### src/rtl/seconds_units.sv
// ============================================================================
// Module   : seconds_units
// Brief    : Units-of-seconds digit: 1 Hz prescaler, 0..9 BCD counter,
//            active-low 7-seg driver and carry to the tens stage.
//            Optional macro DP_BLINK_EN enables a 50% decimal-point blink.
// Revision : 1.0  initial release
// ============================================================================
`default_nettype none

module seconds_units #(
  parameter int CLK_HZ  = 50_000_000,
  parameter int TICK_HZ = 1
) (
  input  logic       clk,
  input  logic       rst_n,
  input  logic       run,
  input  logic       clr,
  output logic [3:0] digit,
  output logic [6:0] Display,
  output logic       c,
  output logic       carry_pulse,
  output logic       dp
);

  localparam int DIV = CLK_HZ / TICK_HZ;
  localparam int PW  = $clog2(DIV);

  localparam logic [PW-1:0] c_PRESC_MAX = PW'(DIV - 1);
  localparam logic [3:0]    c_DIGIT_MAX = 4'd9;
  localparam logic [6:0]    c_SEG_ZERO  = 7'b1000000;

  function automatic logic [6:0] f_seg(input logic [3:0] d);
    logic [6:0] s;
    case (d)
      4'd0:    s = 7'b1000000;
      4'd1:    s = 7'b1111001;
      4'd2:    s = 7'b0100100;
      4'd3:    s = 7'b0110000;
      4'd4:    s = 7'b0011001;
      4'd5:    s = 7'b0010010;
      4'd6:    s = 7'b0000010;
      4'd7:    s = 7'b1111000;
      4'd8:    s = 7'b0000000;
      4'd9:    s = 7'b0010000;
      default: s = 7'b1111111;
    endcase
    return s;
  endfunction

  logic [PW-1:0] r_presc;
  logic [3:0]    r_digit;
  logic [6:0]    r_seg;
  logic          r_c;
  logic          r_cp;

  logic [PW-1:0] w_presc_nxt;
  logic [3:0]    w_digit_nxt;
  logic          w_tick;
  logic          w_wrap;

  always_comb begin
    w_tick      = run && (r_presc == c_PRESC_MAX);
    w_presc_nxt = r_presc;
    w_digit_nxt = r_digit;
    w_wrap      = 1'b0;
    if (clr) begin
      w_presc_nxt = '0;
      w_digit_nxt = '0;
    end else begin
      if (run) begin
        w_presc_nxt = w_tick ? '0 : r_presc + 1'b1;
      end
      // Out-of-range codes self-recover even while frozen.
      if (r_digit > c_DIGIT_MAX) begin
        w_digit_nxt = '0;
      end else if (w_tick) begin
        if (r_digit == c_DIGIT_MAX) begin
          w_digit_nxt = '0;
          w_wrap      = 1'b1;
        end else begin
          w_digit_nxt = r_digit + 4'd1;
        end
      end
    end
  end

  // Segments and carry derive from the next digit so all three share one edge.
  always_ff @(posedge clk or negedge rst_n) begin
    if (!rst_n) begin
      r_presc <= '0;
      r_digit <= '0;
      r_seg   <= c_SEG_ZERO;
      r_c     <= 1'b0;
      r_cp    <= 1'b0;
    end else begin
      r_presc <= w_presc_nxt;
      r_digit <= w_digit_nxt;
      r_seg   <= f_seg(w_digit_nxt);
      r_c     <= (w_digit_nxt == c_DIGIT_MAX);
      r_cp    <= w_wrap;
    end
  end

  assign digit       = r_digit;
  assign Display     = r_seg;
  assign c           = r_c;
  assign carry_pulse = r_cp;

`ifdef DP_BLINK_EN
  localparam logic [PW-1:0] c_HALF = PW'(DIV / 2);

  logic r_dp;

  always_ff @(posedge clk or negedge rst_n) begin
    if (!rst_n) begin
      r_dp <= 1'b1;
    end else if (clr) begin
      r_dp <= 1'b1;
    end else if (run) begin
      r_dp <= (w_presc_nxt >= c_HALF);
    end
  end

  assign dp = r_dp;
`else
  assign dp = 1'b1;
`endif

endmodule

`default_nettype wire

### config.mk
export PLATFORM = asap7
export DESIGN_NAME = seconds_units
export DESIGN_NICKNAME = d
export VERILOG_FILES = /design/src/rtl/seconds_units.sv
export SDC_FILE = /design/constraint.sdc
export NUM_CORES = 1
export LEC_CHECK = 0
export ABC_AREA = 1
export BUFFER_PORTS_ARGS = -buffer_cell BUFx2_ASAP7_75t_R
export CORE_AREA = 1 1 8.1 13.6
export CORNER = TC
export DETAILED_ROUTE_END_ITERATION = 10
export DIE_AREA = 0 0 9.1 14.6
export HOLD_SLACK_MARGIN = 3.0
export PLACE_DENSITY = 0.72
export SYNTH_ARGS = -nofsm -noshare
export SYNTH_HDL_FRONTEND = slang
export SYNTH_SLANG_ARGS = --single-unit
### constraint.sdc
# times in ps, capacitances in fF
create_clock -name clk -period 330 [get_ports clk]
set_clock_uncertainty 20 [all_clocks]
set_input_delay 16.5 -clock clk [delete_from_list [all_inputs] [get_ports clk]]
set_output_delay 16.5 -clock clk [all_outputs]
set_load 10 [all_outputs]
# Word-level counts from Yosys, hierarchy flattened

Memory sizes are Yosys's and may differ from the RTL's. A register that Yosys moved wholly into a read port is not among the register bits.
Index checks and enable logic that the tools add are counted.
Widths: inputs -> output; s select.

Add/sub/neg operators: 2
$lt $le $gt $ge: 1
Equal/unequal tests: 3
Muxes and demuxes: 11
Reduce and logical (&&, ||, !) cells: 3

Operators by type and width:

| kind                  | count |
|---|---|
| $mux 26               | 3 |
| $add 26x1->26 const B | 1 |
| $eq 26x26->1 const B  | 1 |
| $mux 4                | 4 |
| $eq 4x4->1 const B    | 2 |
| $add 4x1->4 const B   | 1 |
| $gt 4x4->1 const B    | 1 |
| $mux 1                | 4 |
| $reduce_bool 2->1     | 1 |
| $logic_and 1x1->1     | 1 |
| $logic_not 1->1       | 1 |

Register bits: 32
Bits in read-only memories: 112
Output and inout port bits: 14
Logic and storage cells: 25
Memories: 1

Memories:

| name             | words | bits a word | read ports | clocked after memory_dff | wr ports | line | source |
|---|---|---|---|---|---|---|---|
| (name not given) | 16    | 7           | 1          | 1                        | 0        | 34   | `case (d)` |

# Depth between registers and ports, before layout

Gate-level depths: netlist of the first run.

Word-level depth: 6
Gate-level depth with buffers: 12
Gate-level depth less buffers: 12

# Worst setup path after synthesis of the first run

Ideal clock, no wire load.

Path type: reg2reg
Start: register r_presc[18]
End: register r_seg[1] (netlist: Display[1])
Setup time: 18.5 ps
Arrival: 285.3 ps
Slack: 6.2 ps
Cell stages (with the launch flop): 13
Buffers on the path: 0
Clock period less this slack: 323.8 ps
Cells stage by stage: DFFASRHQNx1 -> INVx3 -> NOR2x2 -> NAND2x2 -> NOR2x2 -> NAND2x2 -> NOR2x2 -> NOR2x2 -> INVx2 -> NAND2x2 -> NOR2x2 -> NOR2x2 -> AND2x4

Longest elaborated chain between the ends: 5

RTL lines:

| element                  | line | source |
|---|---|---|
| start: declaration       | 50   | `logic [PW-1:0] r_presc;` |
| start signal: assignment | 96   | `r_presc <= w_presc_nxt;` |
| $eq 26x26->1             | 62   | `w_tick = run && (r_presc == c_PRESC_MAX);` |
| $logic_and 1x1->1        | 62   |  |
| $mux 4                   | 76   | `end else if (w_tick) begin` |
| $mux 4                   | 74   | `if (r_digit > c_DIGIT_MAX) begin` |
| $mux 4                   | 66   | `if (clr) begin` |
| end: declaration         | 52   | `logic [6:0] r_seg;` |

Every way passes these cells.
A chain may end at the register's enable or synchronous reset.

# Worst setup path in the final report of the first run

Start: register r_presc[16]
End: register r_seg[1] (netlist: Display[1])

The elaborated chain is that of the path after synthesis.

==> qor.yml, run 1 <==
outcome: "completed"
p_leak_nw: 43.6
min_period_ps: 326
syn_to_final_growth_pct: 23.8
finalWirelength_um: 892
slew_headroom_pct: 66.8
die_area_um2: 133
fillers: 523
initial_core_util_pct: 48.7
seq_area_um2: 14.8
synth_area_um2: 42.8
seq_area_frac_synth_pct: 34.6
synth_cell_types: 35
core_area_um2: 87.9
syn_avg_cell_area_um2: 0.129
maxCapViolCount: 0
tightest_slew_ps: 106
rsz0062_at_grt: "yes"
yosysTopAreaCellShare_pct: 34.6
finalSetupTns_ps: 0
drive_gt1_share_pct: 35.2
hold_viol_final: 0
grt_pass1_vias: 2964
cp_max_fo: 4
crit_chain: "NAND2x2 -> NOR2x2 -> NAND3x2 -> NOR2x2 -> NOR2x2 -> INVx2 -> NAND2x2 -> NOR2x2 -> NOR2x2 -> AND2x4"
die_h_um: 14.6
dr_wl_m3_um: 560
gp_congestion: 0.563
m2_length_um: 265
wl_m4_um: 39
antennaDiodeCount: 0
gr-total-overflow: 0
grt_pass1_wl_um: 1440
cts.root.buffer_cell: "BUFx4"
async_flop_share_pct: 100
ys_top_cells_by_area: "DFFASRHQNx1 35%, NOR2x1 8.6%, NAND2x1 8.4%"
critPathMaxStageDelay_ps: 87
layout_commonest_cell: "NOR2x1"
worstPathArrival_ps: 348
synthFlopType: "DFFASRHQNx1"
cts_made_buffers: 5
ys_ff_latch: 39
highest_layer: "M5"
viasPerCell: 5.70
port_buffers: 16
maxSlewViolCount: 0
insertion_delay_ps: 57
max_freq_ghz: 3.07
startpoint_type: "register"
hpwlAfterDp_um: 731
h-tree-depth: 2
grt_use_total_pct: 8.93
num_vias: 3023
vdd.ir_drop.worst_mv: 2.45
numPlacedInstances: 498
fin_util_pct: 60.2
synth_warnings: 1
power_density_nw_per_um2: 3960
cts_sinks: 39
wl_per_cell_um: 1.68
grt_max_degree: 24
multi_input_area_um2: 24.3
clockBufferDepth: 2
cp_data_required_time_ps: 352
yosysTopAreaCell: "DFFASRHQNx1"
drcViolationCount: 0
critPathKind: "register to register"
finalSetupViolCount: 0
crit_path_top_delay_cell: "DFFASRHQNx1"
synthCells: 331
cp-end-kind: "register"
first_iter_violations: 34
hp-class: "input pin to asynchronous set/reset pin"
drt_pass1_iterations: 2
fp-row-count: 46
finalInstanceArea_um2: 52.9
final_cells: 530
hold_slack_ps: 13.7
cts_tree: "done"
period_share_pct: 98.9
drtAntennaViolNets: 0
io_pins: 18
crit_top_cell: "NOR2x2"
dieWidth_um: 9.10
placed_area_um2: 50.0
nets: 441
final_cell_mix: "41 x NOR2x1, 40 x TIEHIx1, 40 x INVx1, 40 x NAND2x1"
clk_pin_slew_worst_paths_ps: 25
==> flip-flops by register name, summed over array words and instances (netlist names) <==
name,cells
r_presc,26
Display,7
digit,4
c,1
carry_pulse,1
==> metal layers <==
metal,vias to the layer above,GRT usage (%)
M6,0,0
M2,1697,15.4
M5,0,2.67
M7,-,0
M4,18,1.38
M1,1208,-
M3,100,22.7
==> area by class of cell <==
type                       instances  share of cell area, %
timing repair buffer              68                   10.6
clock inverter                     2                  0.358
multi-input combinational        226                   46.0
tap                               92                   5.07
tie                               40                   3.31
sequential                        39                   27.9
clock buffer                       6                   1.29
inverter                          57                   5.45
==> critical path, delay by kind of cell, from the launching register on <==
family / cells / cell delay (ps)
buffers and inverters: 1 / 12
DFF: 1 / 87
and+or+nand+nor: 9 / 190
==> synth_stat cells, types with 4 or more instances <==
cell         count
AND3x1          20
INVx2           11
AO21x1          10
AND2x2          12
INVx1           40
OR3x1            7
NOR2x2          16
NOR2x1          42
NOR3x1           7
AND4x1           4
OA21x2           4
INVx3            4
DFFASRHQNx1     39
OAI21x1         16
NAND2x1         41
AOI21x1         15
NAND2x2         15
==> worst paths after layout <==
check                                    to  slack, ps   startpoint  depth (start not counted)
worst min register to register   r_presc[3]         51   r_presc[3]                          2
min in group clk                r_presc[11]         15          run                          5
worst max register to register   Display[1]          4  r_presc[16]                         10
max in group asynchronous        Display[6]        219        rst_n                          5
worst min-delay path            carry_pulse         14        rst_n                          5
worst max-delay path             Display[1]          4  r_presc[16]                         10
==> power breakdown <==
part           switching [mW]  internal, mW
registers             0.00405        0.0831
logic                  0.0193        0.0106
clock network          0.0515        0.0410
==> through the flow <==
| step | setup WS [ps] | total power [mW] |
|---|---|---|
| final | 3.77 | 0.210 |
| after global routing | -2.03 | 0.217 |
| after CTS | 1.20 | 0.211 |
| after detailed placement | 0.739 | 0.116 |
| after global placement | 5.55 | 0.116 |
| after floorplan | 6.23 | 0.110 |
==> kinds of logic (layout without fill, tap and decap cells) <==
family,after synthesis,count (layout),share of synthesized area [%]
flops,39,39,34.6
simple gates,173,173,42.4
buf+inv,65,133,8.69
other cells,1,40,0.102
compound gates,53,53,14.3
==> repair_timing <==
action / 4_1_cts / 5_1_grt
gates cloned: 0 / 0
pin swaps: 0 / 15
gates resized for setup: 0 / 3
setup buffers: 5 / 7
hold endpoints to repair: 32 / 1
setup endpoints to repair: 2 / 8
hold buffers: 11 / 1
(Power assumes the default switching activity.)
==> inputs of run 2 (changes only) <==
--- a/config.mk
+++ b/config.mk
@@ -13,6 +13,7 @@
 export DIE_AREA = 0 0 9.1 14.6
 export HOLD_SLACK_MARGIN = 3.0
 export PLACE_DENSITY = 0.72
+export SETUP_SLACK_MARGIN = 10.0
 export SYNTH_ARGS = -nofsm -noshare
 export SYNTH_HDL_FRONTEND = slang
 export SYNTH_SLANG_ARGS = --single-unit
==> qor.yml, run 2 (synthesis gave the netlist of run 1 again) <==
outcome: "completed"
critPathKind: "register to register"
fillers: 511  # -2.3%
die_h_um: 14.6  # unchanged
cp_top_family: "simple AND/OR/NAND/NOR gates"
drtAntennaViolNets: 0  # unchanged
drive_gt1_share_pct: 36.6  # +1.4 points
m2_length_um: 265  # unchanged
r2r_start: "r_presc[17]"
cts_made_buffers: 5  # unchanged
maxSlewViolCount: 0  # unchanged
io_pins: 18  # unchanged
grt_pass1_wl_um: 1430  # -0.56%
clockBufferDepth: 2  # unchanged
holdCritStartpoint: "clr"
vdd.ir_drop.worst_mv: 1.82  # -26%
port_buffers: 16  # unchanged
startpoint_type: "register"
min_period_ps: 323  # -3.11 ps
r2r_cells: 12  # +2
clk_pin_slew_worst_paths_ps: 26  # about the same
crit_top_cell: "NOR2x2"
fin_util_pct: 61.3  # +1.0 points
grt_pass1_vias: 3047  # +2.8%
gp_congestion: 0.555  # -1.3%
slew_headroom_pct: 66.3  # -0.57 points
finalWirelength_um: 896  # +0.45%
drt_pass1_iterations: 4  # +2
hpwlAfterDp_um: 732  # about the same
drcViolationCount: 0  # unchanged
first_iter_violations: 23  # -32%
gr-total-overflow: 0  # unchanged
cp_max_fo: 4  # unchanged
cts_sinks: 39  # unchanged
crit_path_top_delay_cell: "DFFASRHQNx1"
grt_max_degree: 24  # unchanged
p_leak_nw: 45.6  # +4.7%
finalSetupTns_ps: 0  # unchanged
top_register: "r_presc"
grt_use_total_pct: 8.87  # -0.063 points
num_vias: 3037  # +0.46%
highest_layer: "M5"
h-tree-depth: 2  # unchanged
syn_to_final_growth_pct: 25.9
dieWidth_um: 9.10  # unchanged
power_density_nw_per_um2: 4000  # +0.97%
cp_num_cells: 12  # +2
hp-class: "input pin to register"
final_cell_mix: "44 x BUFx3, 41 x NOR2x1, 40 x TIEHIx1"
fp-row-count: 46  # unchanged
dr_wl_m3_um: 559  # -0.18%
layout_commonest_cell: "BUFx3"
core_area_um2: 87.9  # unchanged
largest_register_ffs: 26  # unchanged
nets: 446  # +1.1%
period_share_pct: 97.9  # -0.94 points
insertion_delay_ps: 58  # about the same
antennaDiodeCount: 0  # unchanged
cp-startpoint: "r_presc[17]"
tightest_slew_ps: 108  # +1.83 ps
critPathBufInv: 2  # +1
finalSetupViolCount: 0  # unchanged
viasPerCell: 5.68  # -0.48%
die_area_um2: 133  # unchanged
holdPathStages: 5
maxCapViolCount: 0  # unchanged
cts_tree: "done"
cts.root.buffer_cell: "BUFx4"
critPathMaxStageDelay_ps: 72  # -14 ps
rsz0062_at_grt: "yes"
wl_per_cell_um: 1.67  # -0.49%
crit_chain: "BUFx3 -> NOR2x2 -> NAND2x2 -> NOR2x2 -> NAND2x2 -> NOR2x2 -> NOR2x2 -> INVx2 -> NAND2x2 -> NOR2x2 -> NOR2x2 -> AND2x4"
wl_m4_um: 47  # +21%
cp-end-kind: "register"
hold_viol_final: 0  # unchanged
worstPathArrival_ps: 346  # -2 ps
initial_core_util_pct: 48.7  # unchanged
max_freq_ghz: 3.09  # +0.96%
cp_data_required_time_ps: 353  # about the same
-- run 2: cell count changes in the layout (fill, tap and decap cells not counted), moves of 2 or more --
cell / change
BUFx3: +5
AND2x2: -2
AND2x4: +2
BUFx2: -2
BUFx6f: +2
INVx4: +2
-- run 2: routing by layer --
metal  global-route usage, %  vias up
M7                         0        -
M6                         0        0
M5                      2.67        0
M4                      1.58       23
M3                      22.7      125
M2                      14.9     1672
M1                         -     1217
-- run 2: where the power goes --
part           switching [mW]  internal [mW]  total (mW)
clock network          0.0518         0.0430      0.0948
logic                  0.0207         0.0131      0.0339
registers             0.00353         0.0831      0.0867
-- run 2: final cells by class --
type | instances | area, µm² | area share [%]
multi-input cells | 226 | 24.7 | 45.8
flip-flops and latches | 39 | 14.8 | 27.5
repair buffers | 73 | 6.18 | 11.5
inverters | 57 | 2.90 | 5.39
well taps | 92 | 2.68 | 4.98
tie cells | 40 | 1.75 | 3.25
clock buffers | 6 | 0.714 | 1.33
clock inverters | 2 | 0.175 | 0.325
-- run 2: what timing repair did --
item,4_1_cts,5_1_grt
gates cloned,0,0
endpoints found under the hold margin,34,0
endpoints found under the setup margin,9,11
hold buffers,10,0
setup buffers,12,6
pin swaps,9,19
resized for setup,1,8
-- run 2: tightest hold or removal path: stages --
cell	delay, ps
BUFx2	13
BUFx2	18
BUFx2	19
BUFx3	24
AOI211x1	13
-- run 2: stage by stage --
step / instances / cell area [µm²] / power [mW] / hold WS (ps) / setup slack, ps
after global routing: 535 / 53.8 / 0.222 / 9.41 / 0.0795
after detailed placement: 499 / 50.1 / 0.117 / 15.4 / 3.37
after global placement: 499 / 50.1 / 0.116 / 16.2 / 6.58
after floorplan: 370 / 44.5 / 0.110 / -30.2 / 6.23
final: 535 / 53.8 / 0.215 / 9.44 / 6.88
after CTS: 529 / 52.8 / 0.216 / 9.07 / 6.72
-- run 2: worst paths after layout --
path                          endpoint  slack (ps)
max in group asynchronous   Display[6]         218
setup reg to reg            Display[1]           7
setup / recovery            Display[1]           7
hold / removal              r_presc[8]           9
min in group asynchronous     digit[0]          11
hold reg to reg            r_presc[25]          62
==> inputs of run 3 (changes only) <==
--- a/config.mk
+++ b/config.mk
@@ -7,10 +7,10 @@
 export LEC_CHECK = 0
 export ABC_AREA = 1
 export BUFFER_PORTS_ARGS = -buffer_cell BUFx2_ASAP7_75t_R
-export CORE_AREA = 1 1 8.1 13.6
+export CORE_AREA = 1 1 13.1 8.5
 export CORNER = TC
 export DETAILED_ROUTE_END_ITERATION = 10
-export DIE_AREA = 0 0 9.1 14.6
+export DIE_AREA = 0 0 14.1 9.5
 export HOLD_SLACK_MARGIN = 3.0
 export PLACE_DENSITY = 0.72
 export SETUP_SLACK_MARGIN = 10.0
==> qor.yml, run 3 (synthesis gave the netlist of run 1 again) <==
final_cell_mix: "52 x BUFx3, 40 x TIEHIx1, 40 x INVx1, 40 x NOR2x1, 39 x DFFASRHQNx1"
hold_viol_final: 0  # unchanged
worstPathArrival_ps: 345  # about the same
first_iter_violations: 42  # +83%
hp-class: "input pin to register"
seqPwrFrac_pct: 39.1  # -1.1 points
drcViolationCount: 0  # unchanged
numPlacedInstances: 470  # -5.8%
finalWirelength_um: 887  # -1.0%
clockBufferDepth: 2  # unchanged
p_leak_nw: 48.2  # +5.6%
hold_slack_ps: 13.2  # +3.80 ps
num_vias: 3160  # +4.1%
dieWidth_um: 14.1  # +55%
min_period_ps: 324  # +0.597 ps
h-tree-depth: 2  # unchanged
power_frac_clock_pct: 45.0  # +1.0 points
highest_layer: "M5"
cts.root.buffer_cell: "BUFx4"
grt_pass1_vias: 2861  # -6.1%
initial_core_util_pct: 48.7  # about the same
fp-row-count: 27  # -41%
period_share_pct: 98.1  # +0.18 points
core_area_um2: 87.8  # about the same
grt_max_degree: 25  # +4.2%
layout_commonest_cell: "BUFx3"
viasPerCell: 6.23  # +9.8%
cp-end-kind: "register"
cts_sinks: 39  # unchanged
clk_pin_slew_worst_paths_ps: 25  # about the same
cp_max_fo: 5  # +1
port_buffers: 16  # unchanged
largest_register_ffs: 26  # unchanged
wl_m4_um: 110  # +130%
die_area_um2: 134  # +0.82%
final_cells: 507  # -5.2%
vdd.ir_drop.worst_mv: 2.21  # +21%
m2_length_um: 378  # +43%
slew_headroom_pct: 64.5  # -1.7 points
hpwlAfterDp_um: 719  # -1.7%
grt_pass1_wl_um: 1420  # -0.49%
gp_congestion: 0.606  # +9.2%
drtAntennaViolNets: 0  # unchanged
cts_tree: "done"
final.setup.worst_slack_ps: 6.28  # -0.597 ps
wl_per_cell_um: 1.75  # +4.5%
power_density_nw_per_um2: 4110  # +2.7%
syn_to_final_growth_pct: 26.4
die_h_um: 9.50  # -35%
seq_area_um2: 14.8  # unchanged
outcome: "completed"
startpoint_type: "register"
switching_share_pct: 33.0  # -2.4 points
share_comb_of_total_power_pct: 15.9  # +0.2 points
maxSlewViolCount: 0  # unchanged
finalSetupTns_ps: 0  # unchanged
dr_wl_m3_um: 385  # -31%
io_pins: 18  # unchanged
maxCapViolCount: 0  # unchanged
grt_use_total_pct: 8.62  # -0.25 points
drive_gt1_share_pct: 38.4  # +1.8 points
critPathKind: "register to register"
max_freq_ghz: 3.09  # -0.18%
finalSetupViolCount: 0  # unchanged
gr-total-overflow: 0  # unchanged
top_register: "r_presc"
tightest_slew_ps: 114  # +5.57 ps
cp_data_required_time_ps: 351  # -2 ps
p_switching_mw: 0.0731  # -3.8%
nets: 456  # +2.2%
drt_pass1_iterations: 4  # unchanged
rsz0062_at_grt: "yes"
antennaDiodeCount: 0  # unchanged
cts_made_buffers: 5  # unchanged
dp_slack_ps: 0.842  # -2.53 ps
insertion_delay_ps: 57  # about the same
multi_input_area_um2: 24.9  # +1.1%
p_int_mw: 0.149  # +6.8%
fillers: 451  # -12%
-- run 3: changes by cell type in the layout (fill, tap and decap cells not counted), sizes merged --
cell / before / now
BUF: 79 / 90
INV: 59 / 58
-- run 3: path summary, 6_finish.rpt --
check,from,to,slack [ps],cells after the start
worst min-delay path,run,r_presc[25],13,6
worst min register to register,r_presc[3],r_presc[3],50,2
min in group asynchronous,rst_n,r_presc[3],14,6
worst max register to register,r_presc[22],Display[1],6,10
worst max-delay path,r_presc[22],Display[1],6,10
max in group asynchronous,rst_n,Display[6],216,5
-- run 3: cell type report --
| class | instances | share of cell area [%] |
|---|---|---|
| clock buffers | 7 | 1.65 |
| clock inverters | 1 | 0.135 |
| inverters | 57 | 5.34 |
| multi-input cells | 226 | 46.1 |
| flip-flops and latches | 39 | 27.4 |
| well taps | 54 | 2.91 |
| tie cells | 40 | 3.24 |
| repair buffers | 83 | 13.3 |
-- run 3: critical path, stage by stage (launching register included) --
cell and delay (ps):
DFFASRHQNx1 72, NOR2x2 19, NAND2x2 25, NOR2x1 22, NAND2x2 20, BUFx3 23, NOR3x1 12, OAI21x1 26
NOR2x2 25, NOR2x2 19, AND2x4 22
-- run 3: layer usage --
metal  vias to the layer above  GRT usage (%)
M7                           -              0
M6                           0              0
M5                           0           1.68
M4                          19           2.57
M3                         187           14.2
M2                        1716           23.7
M1                        1238              -
-- run 3: stage by stage --
stage / instance area, µm² / utilization, % / power [mW]
after detailed placement: 49.9 / 56.9 / 0.117
after global placement: 49.9 / 56.9 / 0.116
after CTS: 52.5 / 59.8 / 0.220
after global routing: 54.0 / 61.6 / 0.230
after floorplan: 44.5 / - / 0.110
final: 54.0 / 61.6 / 0.222
-- run 3: power by group through the flow --
stage,clock [mW],combinational [mW],sequential (mW)
floorplan,0,0.0204,0.0896
CTS,0.101,0.0321,0.0869
finish,0.100,0.0352,0.0867
detailed placement,0,0.0272,0.0900
global route,0.105,0.0374,0.0869
global placement,0,0.0267,0.0897
-- run 3: timing repair --
item / CTS / global route
pin swaps: 5 / 25
hold buffers: 10 / 0
gates resized for setup: 1 / 9
setup buffers: 8 / 11
setup endpoints to repair: 7 / 14
hold endpoints to repair: 31 / 0
